Note: the PDK is modified. The flow below ran on ASAP7 with modified .lib files, in which the cells' delays, pin capacitances and power were randomly rescaled. The results are therefore not those of the original ASAP7. The other PDK files (.lef, .gds, wire RC) are unchanged.

[src/rtl/cameralink_uart_phy_if.sv]
// -----------------------------------------------------------------------------
// cameralink_uart_phy_if
// Purpose : Byte-level handshake between the AXI-to-UART bridge and the
//           Camera Link serial PHY.
// Signals :
//   tx_start     bridge -> PHY  single-cycle send request
//   tx_data      bridge -> PHY  byte to send, valid with tx_start
//   tx_busy      PHY -> bridge  frame in flight on SerTC
//   rx_ready     PHY -> bridge  one-cycle pulse, rx_data holds a new byte
//   rx_data      PHY -> bridge  last good received byte
//   rx_frame_err PHY -> bridge  one-cycle pulse, stop bit sampled low
// Modports: master = bridge side, slave = PHY side.
// -----------------------------------------------------------------------------
interface cameralink_uart_phy_if;
   logic       tx_start;
   logic [7:0] tx_data;
   logic       tx_busy;
   logic       rx_ready;
   logic [7:0] rx_data;
   logic       rx_frame_err;

   modport master (
      output tx_start,
      output tx_data,
      input  tx_busy,
      input  rx_ready,
      input  rx_data,
      input  rx_frame_err
   );

   modport slave (
      input  tx_start,
      input  tx_data,
      output tx_busy,
      output rx_ready,
      output rx_data,
      output rx_frame_err
   );
endinterface

[src/rtl/cameralink_uart_phy.sv]
// -----------------------------------------------------------------------------
// cameralink_uart_phy
// Purpose : Camera Link serial PHY (frame-grabber side). 8N1 UART, LSB first,
//           full duplex: SerTC is driven to the camera, SerTFG is received.
// Parameters:
//   CLK_FREQ_HZ  clock frequency of s_axi_aclk
//   BAUD_RATE    line rate; CLKS_PER_BIT = CLK_FREQ_HZ / BAUD_RATE (>= 4)
// Ports:
//   s_axi_aclk    clock
//   s_axi_areset  synchronous active-high reset
//   bus           byte handshake (cameralink_uart_phy_if.slave)
//   loopback      (only with CL_UART_LOOPBACK_EN) 1 = RX listens to ser_tc
//   ser_tfg       serial line from camera, asynchronous
//   ser_tc        serial line to camera, idle high
// Build option: define CL_UART_LOOPBACK_EN to add the loopback port.
// -----------------------------------------------------------------------------
module cameralink_uart_phy #(
   parameter int CLK_FREQ_HZ = 100_000_000,
   parameter int BAUD_RATE   = 9600
) (
   input  logic                        s_axi_aclk,
   input  logic                        s_axi_areset,
   cameralink_uart_phy_if.slave        bus,
`ifdef CL_UART_LOOPBACK_EN
   input  logic                        loopback,
`endif
   input  logic                        ser_tfg,
   output logic                        ser_tc
);

   localparam int CLKS_PER_BIT = CLK_FREQ_HZ / BAUD_RATE;
   localparam int CNT_W        = (CLKS_PER_BIT < 4) ? 2 : $clog2(CLKS_PER_BIT);
   localparam logic [CNT_W-1:0] BIT_LAST  = CNT_W'(CLKS_PER_BIT - 1);
   localparam logic [CNT_W-1:0] HALF_LAST = CNT_W'(CLKS_PER_BIT / 2 - 1);

   if (CLKS_PER_BIT < 4) begin : g_bad_baud
      $error("cameralink_uart_phy: CLKS_PER_BIT must be at least 4");
   end

   // ---------------------------------------------------------------- TX
   typedef enum logic [1:0] {TX_IDLE, TX_START, TX_DATA, TX_STOP} tx_state_t;

   tx_state_t        tx_state_q;
   logic [CNT_W-1:0] tx_cnt_q;
   logic [2:0]       tx_idx_q;
   logic [7:0]       tx_shift_q;
   logic             ser_tc_q;
   logic             tx_busy_q;

   always_ff @(posedge s_axi_aclk) begin
      if (s_axi_areset) begin
         tx_state_q <= TX_IDLE;
         tx_cnt_q   <= '0;
         tx_idx_q   <= '0;
         tx_shift_q <= '0;
         ser_tc_q   <= 1'b1;
         tx_busy_q  <= 1'b0;
      end else begin
         case (tx_state_q)
            TX_IDLE: begin
               if (bus.tx_start) begin
                  tx_shift_q <= bus.tx_data;
                  ser_tc_q   <= 1'b0;
                  tx_busy_q  <= 1'b1;
                  tx_cnt_q   <= '0;
                  tx_state_q <= TX_START;
               end
            end
            TX_START: begin
               if (tx_cnt_q == BIT_LAST) begin
                  tx_cnt_q   <= '0;
                  tx_idx_q   <= '0;
                  ser_tc_q   <= tx_shift_q[0];
                  tx_state_q <= TX_DATA;
               end else begin
                  tx_cnt_q <= tx_cnt_q + 1'b1;
               end
            end
            TX_DATA: begin
               if (tx_cnt_q == BIT_LAST) begin
                  tx_cnt_q <= '0;
                  if (tx_idx_q == 3'd7) begin
                     ser_tc_q   <= 1'b1;
                     tx_state_q <= TX_STOP;
                  end else begin
                     // Shift right so the next bit is always at [1] -> [0].
                     ser_tc_q   <= tx_shift_q[1];
                     tx_shift_q <= {1'b0, tx_shift_q[7:1]};
                     tx_idx_q   <= tx_idx_q + 3'd1;
                  end
               end else begin
                  tx_cnt_q <= tx_cnt_q + 1'b1;
               end
            end
            TX_STOP: begin
               if (tx_cnt_q == BIT_LAST) begin
                  tx_cnt_q   <= '0;
                  tx_busy_q  <= 1'b0;
                  tx_state_q <= TX_IDLE;
               end else begin
                  tx_cnt_q <= tx_cnt_q + 1'b1;
               end
            end
            default: tx_state_q <= TX_IDLE;
         endcase
      end
   end

   assign ser_tc      = ser_tc_q;
   assign bus.tx_busy = tx_busy_q;

   // ---------------------------------------------------------------- RX
   typedef enum logic [2:0] {RX_IDLE, RX_START, RX_DATA, RX_STOP, RX_BREAK} rx_state_t;

   logic rx_line;
`ifdef CL_UART_LOOPBACK_EN
   assign rx_line = loopback ? ser_tc_q : ser_tfg;
`else
   assign rx_line = ser_tfg;
`endif

   logic             rx_sync1_q;
   logic             rx_sync2_q;
   logic             rx_prev_q;
   rx_state_t        rx_state_q;
   logic [CNT_W-1:0] rx_cnt_q;
   logic [2:0]       rx_idx_q;
   logic [7:0]       rx_shift_q;
   logic [7:0]       rx_data_q;
   logic             rx_ready_q;
   logic             rx_err_q;
   logic             rx_fall;

   // Falling edge on the synchronised line marks a candidate start bit.
   assign rx_fall = rx_prev_q & ~rx_sync2_q;

   always_ff @(posedge s_axi_aclk) begin
      if (s_axi_areset) begin
         rx_sync1_q <= 1'b1;
         rx_sync2_q <= 1'b1;
         rx_prev_q  <= 1'b1;
         rx_state_q <= RX_IDLE;
         rx_cnt_q   <= '0;
         rx_idx_q   <= '0;
         rx_shift_q <= '0;
         rx_data_q  <= '0;
         rx_ready_q <= 1'b0;
         rx_err_q   <= 1'b0;
      end else begin
         rx_sync1_q <= rx_line;
         rx_sync2_q <= rx_sync1_q;
         rx_prev_q  <= rx_sync2_q;
         rx_ready_q <= 1'b0;
         rx_err_q   <= 1'b0;
         case (rx_state_q)
            RX_IDLE: begin
               if (rx_fall) begin
                  rx_cnt_q   <= '0;
                  rx_state_q <= RX_START;
               end
            end
            RX_START: begin
               // Half-bit wait lands the sample point mid-bit for the
               // rest of the frame; a high line here means a glitch.
               if (rx_cnt_q == HALF_LAST) begin
                  rx_cnt_q <= '0;
                  rx_idx_q <= '0;
                  rx_state_q <= rx_sync2_q ? RX_IDLE : RX_DATA;
               end else begin
                  rx_cnt_q <= rx_cnt_q + 1'b1;
               end
            end
            RX_DATA: begin
               if (rx_cnt_q == BIT_LAST) begin
                  rx_cnt_q   <= '0;
                  rx_shift_q <= {rx_sync2_q, rx_shift_q[7:1]};
                  rx_idx_q   <= rx_idx_q + 3'd1;
                  if (rx_idx_q == 3'd7) begin
                     rx_state_q <= RX_STOP;
                  end
               end else begin
                  rx_cnt_q <= rx_cnt_q + 1'b1;
               end
            end
            RX_STOP: begin
               if (rx_cnt_q == BIT_LAST) begin
                  rx_cnt_q <= '0;
                  if (rx_sync2_q) begin
                     rx_data_q  <= rx_shift_q;
                     rx_ready_q <= 1'b1;
                     rx_state_q <= RX_IDLE;
                  end else begin
                     rx_err_q   <= 1'b1;
                     rx_state_q <= RX_BREAK;
                  end
               end else begin
                  rx_cnt_q <= rx_cnt_q + 1'b1;
               end
            end
            RX_BREAK: begin
               // Wait out a held-low line so it is not taken as a new start.
               if (rx_sync2_q) begin
                  rx_state_q <= RX_IDLE;
               end
            end
            default: rx_state_q <= RX_IDLE;
         endcase
      end
   end

   assign bus.rx_data      = rx_data_q;
   assign bus.rx_ready     = rx_ready_q;
   assign bus.rx_frame_err = rx_err_q;

endmodule
[src/flat_wrapper.sv]
// flat-port wrapper written by rule: the top's interface ports become plain ports
module cameralink_uart_phy_flat 
#(
   parameter int CLK_FREQ_HZ = 100_000_000,
   parameter int BAUD_RATE   = 9600
)
  (s_axi_aclk, s_axi_areset, ser_tfg, ser_tc, bus_tx_start, bus_tx_data, bus_tx_busy, bus_rx_ready, bus_rx_data, bus_rx_frame_err);
  cameralink_uart_phy_if bus_i ();
  input  logic s_axi_aclk;
  input  logic s_axi_areset;
  input  logic ser_tfg;
  output logic ser_tc;
  input wire logic [$bits(bus_i.tx_start)-1:0] bus_tx_start;
  input wire logic [$bits(bus_i.tx_data)-1:0] bus_tx_data;
  output wire logic [$bits(bus_i.tx_busy)-1:0] bus_tx_busy;
  output wire logic [$bits(bus_i.rx_ready)-1:0] bus_rx_ready;
  output wire logic [$bits(bus_i.rx_data)-1:0] bus_rx_data;
  output wire logic [$bits(bus_i.rx_frame_err)-1:0] bus_rx_frame_err;
  assign bus_i.tx_start = bus_tx_start;
  assign bus_i.tx_data = bus_tx_data;
  assign bus_tx_busy = bus_i.tx_busy;
  assign bus_rx_ready = bus_i.rx_ready;
  assign bus_rx_data = bus_i.rx_data;
  assign bus_rx_frame_err = bus_i.rx_frame_err;
  cameralink_uart_phy #(.CLK_FREQ_HZ(CLK_FREQ_HZ), .BAUD_RATE(BAUD_RATE)) u_core (.s_axi_aclk(s_axi_aclk), .s_axi_areset(s_axi_areset), .bus(bus_i), .ser_tfg(ser_tfg), .ser_tc(ser_tc));
endmodule
[config.mk]
export PLATFORM = asap7
export DESIGN_NAME = cameralink_uart_phy_flat
export DESIGN_NICKNAME = d
export VERILOG_FILES = /design/src/rtl/cameralink_uart_phy_if.sv /design/src/rtl/cameralink_uart_phy.sv /design/src/flat_wrapper.sv
export SDC_FILE = /design/constraint.sdc
export NUM_CORES = 1
export LEC_CHECK = 0
export BUFFER_PORTS_ARGS = -buffer_cell BUFx2_ASAP7_75t_R
export CORE_ASPECT_RATIO = 1.75
export CORE_MARGIN = 1
export CORE_UTILIZATION = 50
export CORNER = TC
export CTS_CLUSTER_DIAMETER = 25
export DETAILED_ROUTE_END_ITERATION = 10
export GPL_TIMING_DRIVEN = 0
export PLACE_DENSITY = 0.7
export SLEW_MARGIN = 25
export SYNTH_ARGS = -nofsm -noshare
export SYNTH_HDL_FRONTEND = slang
export SYNTH_SLANG_ARGS = --single-unit
export TC_NLDM_LIB_FILES = /design/modified/asap7sc7p5t_AO_RVT_TT_nldm_211120.lib /design/modified/asap7sc7p5t_INVBUF_RVT_TT_nldm_220122.lib /design/modified/asap7sc7p5t_OA_RVT_TT_nldm_211120.lib /design/modified/asap7sc7p5t_SIMPLE_RVT_TT_nldm_211120.lib /design/modified/asap7sc7p5t_SEQ_RVT_TT_nldm_220123.lib
[constraint.sdc]
# times in ps, capacitances in fF
create_clock -name s_axi_aclk -period 400 [get_ports s_axi_aclk]
set_input_delay 20 -clock s_axi_aclk [delete_from_list [all_inputs] [get_ports s_axi_aclk]]
set_output_delay 20 -clock s_axi_aclk [all_outputs]
set_load 1 [all_outputs]
[asap7_excerpts/config.mk]
# Some lines of asap7/config.mk
# The design's config.mk overrides what is set with ?=.
export DONT_USE_CELLS          = *x1p*_ASAP7* *xp*_ASAP7*
export DONT_USE_CELLS          += SDF* ICG*
export IO_PLACER_H             ?= M4
export IO_PLACER_V             ?= M5
export MIN_ROUTING_LAYER       ?= M2
export MIN_CLK_ROUTING_LAYER   ?= M4
export MAX_ROUTING_LAYER       ?= M7
[asap7_excerpts/tech.lef]
# Some lines of asap7/lef/asap7_tech_1x_201209.lef
LAYER M1
  TYPE ROUTING ;
  DIRECTION VERTICAL ;
  PITCH 0.036 ;
  WIDTH 0.018 ;
END M1
LAYER M2
  TYPE ROUTING ;
  DIRECTION HORIZONTAL ;
  WIDTH 0.018 ;
  PITCH 0.045 0.036 ;
END M2
LAYER M3
  TYPE ROUTING ;
  DIRECTION VERTICAL ;
  PITCH 0.036 ;
  WIDTH 0.018 ;
END M3
LAYER M4
  TYPE ROUTING ;
  DIRECTION HORIZONTAL ;
  PITCH 0.048 ;
  WIDTH 0.024 ;
END M4
LAYER M5
  TYPE ROUTING ;
  DIRECTION VERTICAL ;
  PITCH 0.048 ;
  WIDTH 0.024 ;
END M5
LAYER M6
  TYPE ROUTING ;
  DIRECTION HORIZONTAL ;
  PITCH 0.064 ;
  WIDTH 0.032 ;
END M6
LAYER M7
  TYPE ROUTING ;
  DIRECTION VERTICAL ;
  PITCH 0.064 ;
  WIDTH 0.032 ;
  TYPE ROUTING ;
  DIRECTION VERTICAL ;
END M7
# Some lines of asap7/lef/asap7sc7p5t_28_R_1x_220121a.lef
SITE asap7sc7p5t
  CLASS CORE ;
  SIZE 0.054 BY 0.270 ;
END asap7sc7p5t
[asap7_excerpts/setRC.tcl]
# Some lines of asap7/setRC.tcl
# Resistance in kohm and capacitance in fF, per um of wire. Final timing uses extracted values instead.
set_layer_rc -layer M2 -resistance 4.62311E-02 -capacitance 1.84542E-01
set_layer_rc -layer M3 -resistance 3.63251E-02 -capacitance 1.53955E-01
set_layer_rc -layer M4 -resistance 2.03083E-02 -capacitance 1.89434E-01
set_layer_rc -layer M5 -resistance 1.93005E-02 -capacitance 1.71593E-01
set_layer_rc -layer M6 -resistance 1.18619E-02 -capacitance 1.76146E-01
set_layer_rc -layer M7 -resistance 1.25311E-02 -capacitance 1.47030E-01
set_wire_rc -signal -resistance 3.23151E-02 -capacitance 1.73323E-01
set_wire_rc -clock -resistance 5.13971E-02 -capacitance 1.44549E-01
[asap7_excerpts/modified/cells.lib]
/* Modified .lib (not the original ASAP7 values) */
/* Excerpt of the modified library that the flow read. It holds, for a selection of cell families,
   the type with the most total area after synthesis. Some cells of the worst setup path after
   layout are included. Some of that path's arcs have their delay table, with only the index points
   near the path's slews and loads. Of an arc's conditions, only those that set its delay on the
   path are kept. Further tables are examples, with their first few index points only. Units and
   nominal conditions, the same in each file, are given once. Everything else is left out. */
/* /design/modified/asap7sc7p5t_AO_RVT_TT_nldm_211120.lib (modified) */
library (asap7sc7p5t_AO_RVT_TT_nldm_211120) {
  delay_model : table_lookup;
  capacitive_load_unit (1,ff);
  leakage_power_unit : "1pW";
  time_unit : "1ps";
  voltage_unit : "1V";
  nom_voltage : 0.7;
  lu_table_template (delay_template_7x7_x1) {
    variable_1 : input_net_transition;
    variable_2 : total_output_net_capacitance;
  }
  cell (AO21x1_ASAP7_75t_R) {
    area : 0.08748;
    leakage_power () {
      value : 143.173;
    }
    pin (Y) {
      direction : output;
      function : "(A1 * A2) + (B)";
      max_capacitance : 46.08;
    }
    pin (A1) {
      direction : input;
      capacitance : 0.739513;
    }
    pin (A2) {
      direction : input;
      capacitance : 0.758127;
    }
    pin (B) {
      direction : input;
      capacitance : 0.75908;
    }
  }
  cell (AOI21x1_ASAP7_75t_R) {
    area : 0.11664;
    pin (Y) {
      direction : output;
      function : "(!A1 * !B) + (!A2 * !B)";
      max_capacitance : 23.04;
      timing () {
        related_pin : "B";
        timing_sense : negative_unate;
        timing_type : combinational;
        when : "(A1 * !A2)";
        cell_fall (delay_template_7x7_x1) {
          index_1 ("20, 40, 80");
          index_2 ("2.88, 5.76");
          values ( \
            "18.0085, 25.4944", \
            "24.0854, 33.0464", \
            "32.3577, 44.3945" \
          );
        }
      }
    }
    pin (A1) {
      direction : input;
      capacitance : 1.47965;
    }
    pin (A2) {
      direction : input;
      capacitance : 1.28117;
    }
    pin (B) {
      direction : input;
      capacitance : 1.50871;
    }
  }
}
/* /design/modified/asap7sc7p5t_INVBUF_RVT_TT_nldm_220122.lib (modified) */
library (asap7sc7p5t_INVBUF_RVT_TT_nldm_211120) {
  lu_table_template (delay_template_7x7_x1) {
    variable_1 : input_net_transition;
    variable_2 : total_output_net_capacitance;
  }
  cell (BUFx2_ASAP7_75t_R) {
    area : 0.0729;
    leakage_power () {
      value : 113.234;
    }
    pin (Y) {
      direction : output;
      function : "A";
      max_capacitance : 92.16;
    }
    pin (A) {
      direction : input;
      capacitance : 0.731962;
    }
  }
  cell (BUFx6f_ASAP7_75t_R) {
    area : 0.1458;
    pin (Y) {
      direction : output;
      function : "A";
      max_capacitance : 184.32;
      timing () {
        related_pin : "A";
        timing_sense : positive_unate;
        timing_type : combinational;
        cell_rise (delay_template_7x7_x1) {
          index_1 ("5, 10, 20, 40");
          index_2 ("2.88, 5.76");
          values ( \
            "18.508, 21.5591", \
            "20.6891, 23.7339", \
            "24.8541, 27.8866", \
            "31.135, 34.2603" \
          );
        }
      }
    }
    pin (A) {
      direction : input;
      capacitance : 1.64793;
    }
  }
  cell (INVx1_ASAP7_75t_R) {
    area : 0.04374;
    leakage_power () {
      value : 63.9485;
    }
    pin (Y) {
      direction : output;
      function : "!A";
      max_capacitance : 46.08;
      timing () {
        related_pin : "A";
        timing_sense : negative_unate;
        timing_type : combinational;
        cell_rise (delay_template_7x7_x1) {
          index_1 ("5, 10, 20");
          index_2 ("0.72, 1.44, 2.88");
          values ( \
            "6.49272, 9.25077, 14.641", \
            "8.1774, 10.9189, 16.2741", \
            "10.8976, 14.3525, 19.8947" \
          );
        }
      }
    }
    pin (A) {
      direction : input;
      capacitance : 0.824504;
    }
  }
}
/* /design/modified/asap7sc7p5t_OA_RVT_TT_nldm_211120.lib (modified) */
library (asap7sc7p5t_OA_RVT_TT_nldm_211120) {
  lu_table_template (delay_template_7x7_x1) {
    variable_1 : input_net_transition;
    variable_2 : total_output_net_capacitance;
  }
  power_lut_template (power_template_7x7_x1) {
    variable_1 : input_transition_time;
    variable_2 : total_output_net_capacitance;
  }
  cell (OA211x2_ASAP7_75t_R) {
    area : 0.11664;
    leakage_power () {
      value : 120.419;
    }
    pin (Y) {
      direction : output;
      function : "(A1 * B * C) + (A2 * B * C)";
      max_capacitance : 92.16;
      internal_power () {
        related_pin : "C";
        when : "(!A1 * A2 * B)";
        rise_power (power_template_7x7_x1) {
          index_1 ("5, 10, 20");
          index_2 ("1.44, 2.88, 5.76");
          values ( \
            "0.144136, 0.148871, 0.15492", \
            "0.142627, 0.147468, 0.153932", \
            "0.141551, 0.146021, 0.152097" \
          );
        }
      }
    }
    pin (A1) {
      direction : input;
      capacitance : 0.453926;
    }
    pin (A2) {
      direction : input;
      capacitance : 0.480724;
    }
    pin (B) {
      direction : input;
      capacitance : 0.366245;
    }
    pin (C) {
      direction : input;
      capacitance : 0.376142;
    }
  }
  cell (OAI21x1_ASAP7_75t_R) {
    area : 0.11664;
    pin (Y) {
      direction : output;
      function : "(!A1 * !A2) + (!B)";
      max_capacitance : 46.08;
      timing () {
        related_pin : "A2";
        timing_sense : negative_unate;
        timing_type : combinational;
        cell_rise (delay_template_7x7_x1) {
          index_1 ("20, 40, 80");
          index_2 ("0.72, 1.44");
          values ( \
            "11.0435, 13.4228", \
            "13.8613, 16.7013", \
            "17.8662, 21.3332" \
          );
        }
      }
    }
    pin (A1) {
      direction : input;
      capacitance : 1.03453;
    }
    pin (A2) {
      direction : input;
      capacitance : 0.885822;
    }
    pin (B) {
      direction : input;
      capacitance : 1.16314;
    }
  }
}
/* /design/modified/asap7sc7p5t_SIMPLE_RVT_TT_nldm_211120.lib (modified) */
library (asap7sc7p5t_SIMPLE_RVT_TT_nldm_211120) {
  lu_table_template (delay_template_7x7_x1) {
    variable_1 : input_net_transition;
    variable_2 : total_output_net_capacitance;
  }
  power_lut_template (power_template_7x7_x1) {
    variable_1 : input_transition_time;
    variable_2 : total_output_net_capacitance;
  }
  cell (AND3x1_ASAP7_75t_R) {
    area : 0.08748;
    leakage_power () {
      value : 114.866;
    }
    pin (Y) {
      direction : output;
      function : "(A * B * C)";
      max_capacitance : 46.08;
      timing () {
        related_pin : "A";
        timing_sense : positive_unate;
        timing_type : combinational;
        cell_rise (delay_template_7x7_x1) {
          index_1 ("5, 10");
          index_2 ("0.72, 1.44");
          values ( \
            "19.2748, 22.6033", \
            "20.4151, 23.7853" \
          );
        }
      }
    }
    pin (A) {
      direction : input;
      capacitance : 0.607448;
    }
    pin (B) {
      direction : input;
      capacitance : 0.569605;
    }
    pin (C) {
      direction : input;
      capacitance : 0.568859;
    }
  }
  cell (NAND2x1_ASAP7_75t_R) {
    area : 0.08748;
    leakage_power () {
      value : 70.2513;
    }
    pin (Y) {
      direction : output;
      function : "(!A) + (!B)";
      max_capacitance : 46.08;
      internal_power () {
        related_pin : "B";
        rise_power (power_template_7x7_x1) {
          index_1 ("5, 10, 20");
          index_2 ("0.72, 1.44");
          values ( \
            "0.122154, 0.127013", \
            "0.117348, 0.121155", \
            "0.112594, 0.115491" \
          );
        }
      }
    }
    pin (A) {
      direction : input;
      capacitance : 1.11891;
    }
    pin (B) {
      direction : input;
      capacitance : 1.11907;
    }
  }
  cell (NAND2x2_ASAP7_75t_R) {
    area : 0.1458;
    pin (Y) {
      direction : output;
      function : "(!A) + (!B)";
      max_capacitance : 92.16;
      timing () {
        related_pin : "A";
        timing_sense : negative_unate;
        timing_type : combinational;
        cell_rise (delay_template_7x7_x1) {
          index_1 ("20, 40, 80");
          index_2 ("1.44, 2.88");
          values ( \
            "22.8433, 27.2874", \
            "30.938, 36.9138", \
            "42.1984, 50.6347" \
          );
        }
      }
    }
    pin (A) {
      direction : input;
      capacitance : 2.17192;
    }
    pin (B) {
      direction : input;
      capacitance : 2.30466;
    }
  }
  cell (NOR2x1_ASAP7_75t_R) {
    area : 0.08748;
    leakage_power () {
      value : 47.5964;
    }
    pin (Y) {
      direction : output;
      function : "(!A * !B)";
      max_capacitance : 46.08;
      timing () {
        related_pin : "A";
        timing_sense : negative_unate;
        timing_type : combinational;
        cell_rise (delay_template_7x7_x1) {
          index_1 ("5, 10, 20");
          index_2 ("0.72, 1.44");
          values ( \
            "8.54645, 11.13", \
            "9.93105, 12.535", \
            "12.1294, 15.0269" \
          );
        }
      }
    }
    pin (A) {
      direction : input;
      capacitance : 1.06144;
    }
    pin (B) {
      direction : input;
      capacitance : 1.07821;
    }
  }
  cell (OR3x1_ASAP7_75t_R) {
    area : 0.08748;
    leakage_power () {
      value : 89.8957;
    }
    pin (Y) {
      direction : output;
      function : "(A) + (B) + (C)";
      max_capacitance : 46.08;
    }
    pin (A) {
      direction : input;
      capacitance : 0.68615;
    }
    pin (B) {
      direction : input;
      capacitance : 0.641552;
    }
    pin (C) {
      direction : input;
      capacitance : 0.641884;
    }
  }
  cell (OR5x2_ASAP7_75t_R) {
    area : 0.13122;
    pin (Y) {
      direction : output;
      function : "(A) + (B) + (C) + (D) + (E)";
      max_capacitance : 92.16;
      timing () {
        related_pin : "D";
        timing_sense : positive_unate;
        timing_type : combinational;
        cell_fall (delay_template_7x7_x1) {
          index_1 ("10, 20");
          index_2 ("2.88, 5.76, 11.52");
          values ( \
            "52.1161, 59.0227, 70.0374", \
            "53.858, 60.736, 71.7569" \
          );
        }
      }
    }
    pin (A) {
      direction : input;
      capacitance : 0.599842;
    }
    pin (B) {
      direction : input;
      capacitance : 0.544594;
    }
    pin (C) {
      direction : input;
      capacitance : 0.542455;
    }
    pin (D) {
      direction : input;
      capacitance : 0.544216;
    }
    pin (E) {
      direction : input;
      capacitance : 0.587184;
    }
  }
  cell (XOR2x2_ASAP7_75t_R) {
    area : 0.16038;
    leakage_power () {
      value : 244.081;
    }
    pin (Y) {
      direction : output;
      function : "(A * !B) + (!A * B)";
      max_capacitance : 92.16;
      timing () {
        related_pin : "A";
        timing_sense : positive_unate;
        timing_type : combinational;
        when : "!B";
        cell_rise (delay_template_7x7_x1) {
          index_1 ("5, 10");
          index_2 ("1.44, 2.88");
          values ( \
            "18.3659, 21.4806", \
            "19.3276, 22.4403" \
          );
        }
      }
    }
    pin (A) {
      direction : input;
      capacitance : 1.19709;
    }
    pin (B) {
      direction : input;
      capacitance : 1.26364;
    }
  }
}
/* /design/modified/asap7sc7p5t_SEQ_RVT_TT_nldm_220123.lib (modified) */
library (asap7sc7p5t_SEQ_RVT_TT_nldm_220123) {
  lu_table_template (delay_template_7x7) {
    variable_1 : input_net_transition;
    variable_2 : total_output_net_capacitance;
  }
  power_lut_template (passive_power_template_7x1) {
    variable_1 : input_transition_time;
  }
  cell (DFFHQNx1_ASAP7_75t_R) {
    area : 0.2916;
    leakage_power () {
      value : 135.545;
    }
    pin (QN) {
      direction : output;
      function : "IQN";
      max_capacitance : 46.08;
      timing () {
        related_pin : "CLK";
        timing_sense : non_unate;
        timing_type : rising_edge;
        cell_fall (delay_template_7x7) {
          index_1 ("20, 40, 80");
          index_2 ("2.88, 5.76, 11.52");
          values ( \
            "60.7566, 72.5649, 92.1669", \
            "66.103, 77.9133, 97.5298", \
            "73.457, 85.2746, 104.883" \
          );
        }
      }
    }
    pin (CLK) {
      direction : input;
      capacitance : 0.52221;
      internal_power () {
        when : "(!D * !QN)";
        fall_power (passive_power_template_7x1) {
          index_1 ("5, 10");
          values ( \
            "0.504977, 0.501956" \
          );
        }
      }
    }
    pin (D) {
      direction : input;
      capacitance : 0.614704;
    }
    ff (IQN,IQNN) {
      clocked_on : "CLK";
      next_state : "!D";
    }
  }
}
The following results are with the modified .lib, not the original.
== Cells and area after synthesis, for the excerpt's cell types ==
Cells by type
  DFFHQNx1: count 70, area of all instances 20.412 um^2
  OA211x2: count 28, area of all instances 3.266 um^2
  NAND2x1: count 37, area of all instances 3.237 um^2
  OAI21x1: count 23, area of all instances 2.683 um^2
  INVx1: count 53, area of all instances 2.318 um^2
  BUFx2: count 31, area of all instances 2.260 um^2
  OR3x1: count 22, area of all instances 1.925 um^2
  AND3x1: count 20, area of all instances 1.750 um^2
  NOR2x1: count 16, area of all instances 1.400 um^2
  XOR2x2: count 7, area of all instances 1.123 um^2
  AO21x1: count 12, area of all instances 1.050 um^2
  AOI21x1: count 7, area of all instances 0.816 um^2
  BUFx6f: count 3, area of all instances 0.437 um^2
  NAND2x2: count 3, area of all instances 0.437 um^2
  OR5x2: count 1, area of all instances 0.131 um^2
  other types (14): count 91, area of all instances 9.769 um^2
  all cells: count 424, area of all instances 53.013 um^2

== Cell delays on the worst setup path of the routed design ==
With extracted wires. A load is pins plus wire; the timer also models wire resistance, so a delay can differ from the table's value at that load.
Start of the path
  path type: reg-to-reg
  clock arrival at the launching flip-flop: 85.7 ps
Arcs
  DFFHQNx1: timing arc CLK->QN, edges rise->fall, input wire delay 0.0 ps, slew at the input 31.2 ps, load 6.51 fF, cell delay 77.8 ps, arrival at the output 163.5 ps
  NAND2x2: timing arc A->Y, edges fall->rise, input wire delay 0.7 ps, slew at the input 57.0 ps, load 2.41 fF, cell delay 40.4 ps, arrival at the output 204.6 ps
  AOI21x1: timing arc B->Y, edges rise->fall, input wire delay 0.1 ps, slew at the input 40.8 ps, load 3.25 fF, cell delay 25.3 ps, arrival at the output 230.1 ps
  OR3x1: timing arc C->Y, edges fall->fall, input wire delay 0.2 ps, slew at the input 30.3 ps, load 1.73 fF, cell delay 32.1 ps, arrival at the output 262.4 ps
  BUFx6f: timing arc A->Y, edges fall->fall, input wire delay 0.1 ps, slew at the input 16.5 ps, load 8.34 fF, cell delay 29.3 ps, arrival at the output 291.8 ps
  OR5x2: timing arc D->Y, edges fall->fall, input wire delay 1.1 ps, slew at the input 19.8 ps, load 5.87 fF, cell delay 60.7 ps, arrival at the output 353.6 ps
  OAI21x1: timing arc A2->Y, edges fall->rise, input wire delay 0.5 ps, slew at the input 31.6 ps, load 0.44 fF, cell delay 11.6 ps, arrival at the output 365.8 ps
  OA211x2: timing arc B->Y, edges rise->rise, input wire delay 0.0 ps, slew at the input 16.1 ps, load 1.80 fF, cell delay 23.8 ps, arrival at the output 389.6 ps
  BUFx6f: timing arc A->Y, edges rise->rise, input wire delay 0.2 ps, slew at the input 12.7 ps, load 0.76 fF, cell delay 19.6 ps, arrival at the output 409.4 ps
End of the path
  arrival time: 409.4 ps
  required time: 473.8 ps
  slack: 64.4 ps

The following results are with the modified .lib, not the original.
==> flow_summary.json <==
{
  "cts_buffers": 9,
  "finalSetupViolCount": 0,
  "outcome": "finished, final reports clean",
  "tns_ps": 0,
  "drt_pass1_iterations": 4,
  "port-buffer-count": 22,
  "setup.worst_path.end_class": "flip-flop",
  "cts.path.max_buffers": 2,
  "hold_viol": 0,
  "clk_pin_slew_ps": 31,
  "power.total_uw": 424,
  "yosysTopAreaCell": "DFFHQNx1",
  "peakVddDrop_uv": 1830,
  "dieWidth_microns": 9.78,
  "grt_first_pass_wirelength_mm": 1.56,
  "seq_area_frac_synth": 0.385,
  "ios": 24,
  "netlist.area_leader.share": 0.385,
  "drv_cap": 0,
  "start_util": 0.509,
  "diodes": 0,
  "antenna_left": 0,
  "synthCells": 424,
  "cts_resized": 0,
  "synth_cell_types": 29,
  "drc": 0,
  "finalCritPeriodShare": 0.839,
  "htree_levels": 3,
  "wire_per_inst_microns": 1.61,
  "netlist_top_cells_area": "DFFHQNx1, OA211x2, NAND2x1, OAI21x1, INVx1",
  "drtIter0Drc": 51,
  "finalMaxSlewViolations": 0,
  "critPathMaxFanout": 9,
  "finish.utilization": 0.579,
  "cts_tree": "built",
  "leakagePower_nw": 46.1,
  "r2r_slack_ps": 64,
  "synth_nets": 436,
  "relSlewSlack": 0.715,
  "clock-sinks": 70,
  "die_y_microns": 15.6,
  "post_dp_cell_area_sq_um": 57.5,
  "synth-seq-cells": 70,
  "avgSynthCellArea_sq_um": 0.125,
  "num_rows": 50,
  "num_vias": 3657,
  "track_usage": 0.0776,
  "vias_per_cell": 6.33,
  "critPathLaunchType": "flip-flop",
  "min_period_ps": 336,
  "area_delta_synth_final_pct": 13.9,
  "yosysWarnings": 1,
  "path_class": "flip-flop to flip-flop",
  "cp.arrival_ps": 409,
  "gp_congestion": 0.590,
  "power_density_nw_per_um2": 7020,
  "synth_area_sq_um": 53.0,
  "fmax_mhz": 2980,
  "layout.nets": 485,
  "fin_worst_skew_ps": 5.90,
  "grt_remaining_overflow": 0,
  "fill_cells": 590,
  "core_area_sq_um": 104,
  "hpwlAfterDp_microns": 699,
  "design_area_sq_um": 60.4,
  "root_buffer": "BUFx4",
  "rsz0062_at_grt": "false",
  "hp-class": "input pin to flip-flop",
  "worst_pin_slew_ps": 91.1,
  "drive_gt1_frac": 0.383,
  "grt_max_degree": 12,
  "postRouteWirelength_microns": 930,
  "worst_ep_required_time_ps": 474,
  "clkLatencyLatePin_ps": 86,
  "grt_pass1_vias": 3564,
  "die_area_sq_um": 153
}
registers in the layout (all words and copies together), names as in the netlist, 2 cells and up:
signal              count
u_core.rx_state_q       3
u_core.tx_state_q       2
u_core.rx_cnt_q        14
u_core.bus.rx_data      8
u_core.tx_cnt_q        14
u_core.tx_shift_q       8
u_core.rx_idx_q         3
u_core.rx_shift_q       8
u_core.tx_idx_q         3
worst paths after layout:
kind,start,end,depth (start not counted)
setup reg to reg,u_core.rx_state_q[0],u_core.rx_cnt_q[12],8
hold / removal,s_axi_areset,u_core.rx_state_q[0],4
setup / recovery,u_core.rx_state_q[0],u_core.rx_cnt_q[12],8
hold reg to reg,u_core.rx_sync1_q,u_core.rx_sync2_q,1
per-layer routing:
metal  part of all wire  vias up  track usage  routed length [microns]
M1                    -     1537            -                        -
M2                 0.34     1988        0.140                      319
M3                 0.58      103        0.186                      543
M4                0.039       29       0.0165                       36
M5                0.031        0       0.0294                       29
M6                    0        0            0                        0
M7                    0        -            0                        0
cell usage in the layout, fill, tap and decap left out, types with 2 or more instances in the layout:
cell	count
BUFx4	9
NOR2x1	16
DFFHQNx1	70
NAND2x1	37
XNOR2x2	4
OR4x1	11
BUFx6f	3
OR2x2	8
AND4x1	10
AND2x2	14
INVx1	53
OAI21x1	23
BUFx2	70
NAND2x2	3
OA21x2	20
AND3x1	20
OR5x1	7
OR3x1	22
AND5x1	4
OA211x2	28
AOI211x1	2
OR4x2	2
BUFx8	3
INVx2	2
XOR2x2	7
AO21x1	12
AOI21x1	7
BUFx3	5
OA33x2	2
cell type report:
cell class              instances  area [sq um]  area share
repair buffers                 38          2.77      0.0459
clock buffers                  13          1.52      0.0251
inverters                      53          2.32      0.0384
well taps                     100          2.92      0.0483
multi-input cells             262          27.1       0.449
plain buffers                  39          3.13      0.0519
flip-flops and latches         70          20.4       0.338
clock inverters                 3         0.190     0.00314
report_power, final:
group	total, mW	switching (mW)	internal [mW]	leakage, nW
Clock	0.135	0.0801	0.0547	1.77
Sequential	0.204	0.0120	0.192	9.08
Combinational	0.0857	0.0544	0.0313	35.2
Total	0.424	0.146	0.278	46.1
repair_timing:
action	in CTS	in global routing
hold buffers	16	0
endpoints found under the hold margin	22	0
setup buffers	0	0
critical path: stages (launching register included):
cell      delay (ps)
DFFHQNx1          78
NAND2x2           40
AOI21x1           25
OR3x1             32
BUFx6f            29
OR5x2             61
OAI21x1           12
OA211x2           24
BUFx6f            20
logic make-up after synthesis:
group,after synthesis,synth area share
flops,70,0.385
simple gates,156,0.278
compound gates,95,0.200
xor+xnor,11,0.0333
buf+inv,92,0.103
per-stage QoR:
stage	worst slack [ps]	instances	hold WS, ps
floorplan	89.9	424	27.6
global placement	75.9	546	49.7
detailed placement	74.2	546	49.4
CTS	64.7	578	3.02
global route	51.5	578	2.66
finish	64.4	578	4.45
cells in the mapped netlist:
cell type,n
AND2x2,14
AND3x1,20
AND4x1,10
AND5x1,4
AO21x1,12
AO22x1,1
AOI211x1,2
AOI21x1,7
BUFx2,31
BUFx3,5
BUFx6f,3
DFFHQNx1,70
INVx1,53
NAND2x1,37
NAND2x2,3
NOR2x1,16
NOR3x2,1
OA211x2,28
OA21x2,20
OA33x2,2
OAI21x1,23
OR2x2,8
OR3x1,22
OR4x1,11
OR4x2,2
OR5x1,7
OR5x2,1
XNOR2x2,4
XOR2x2,7
(Power assumes the default switching activity.)
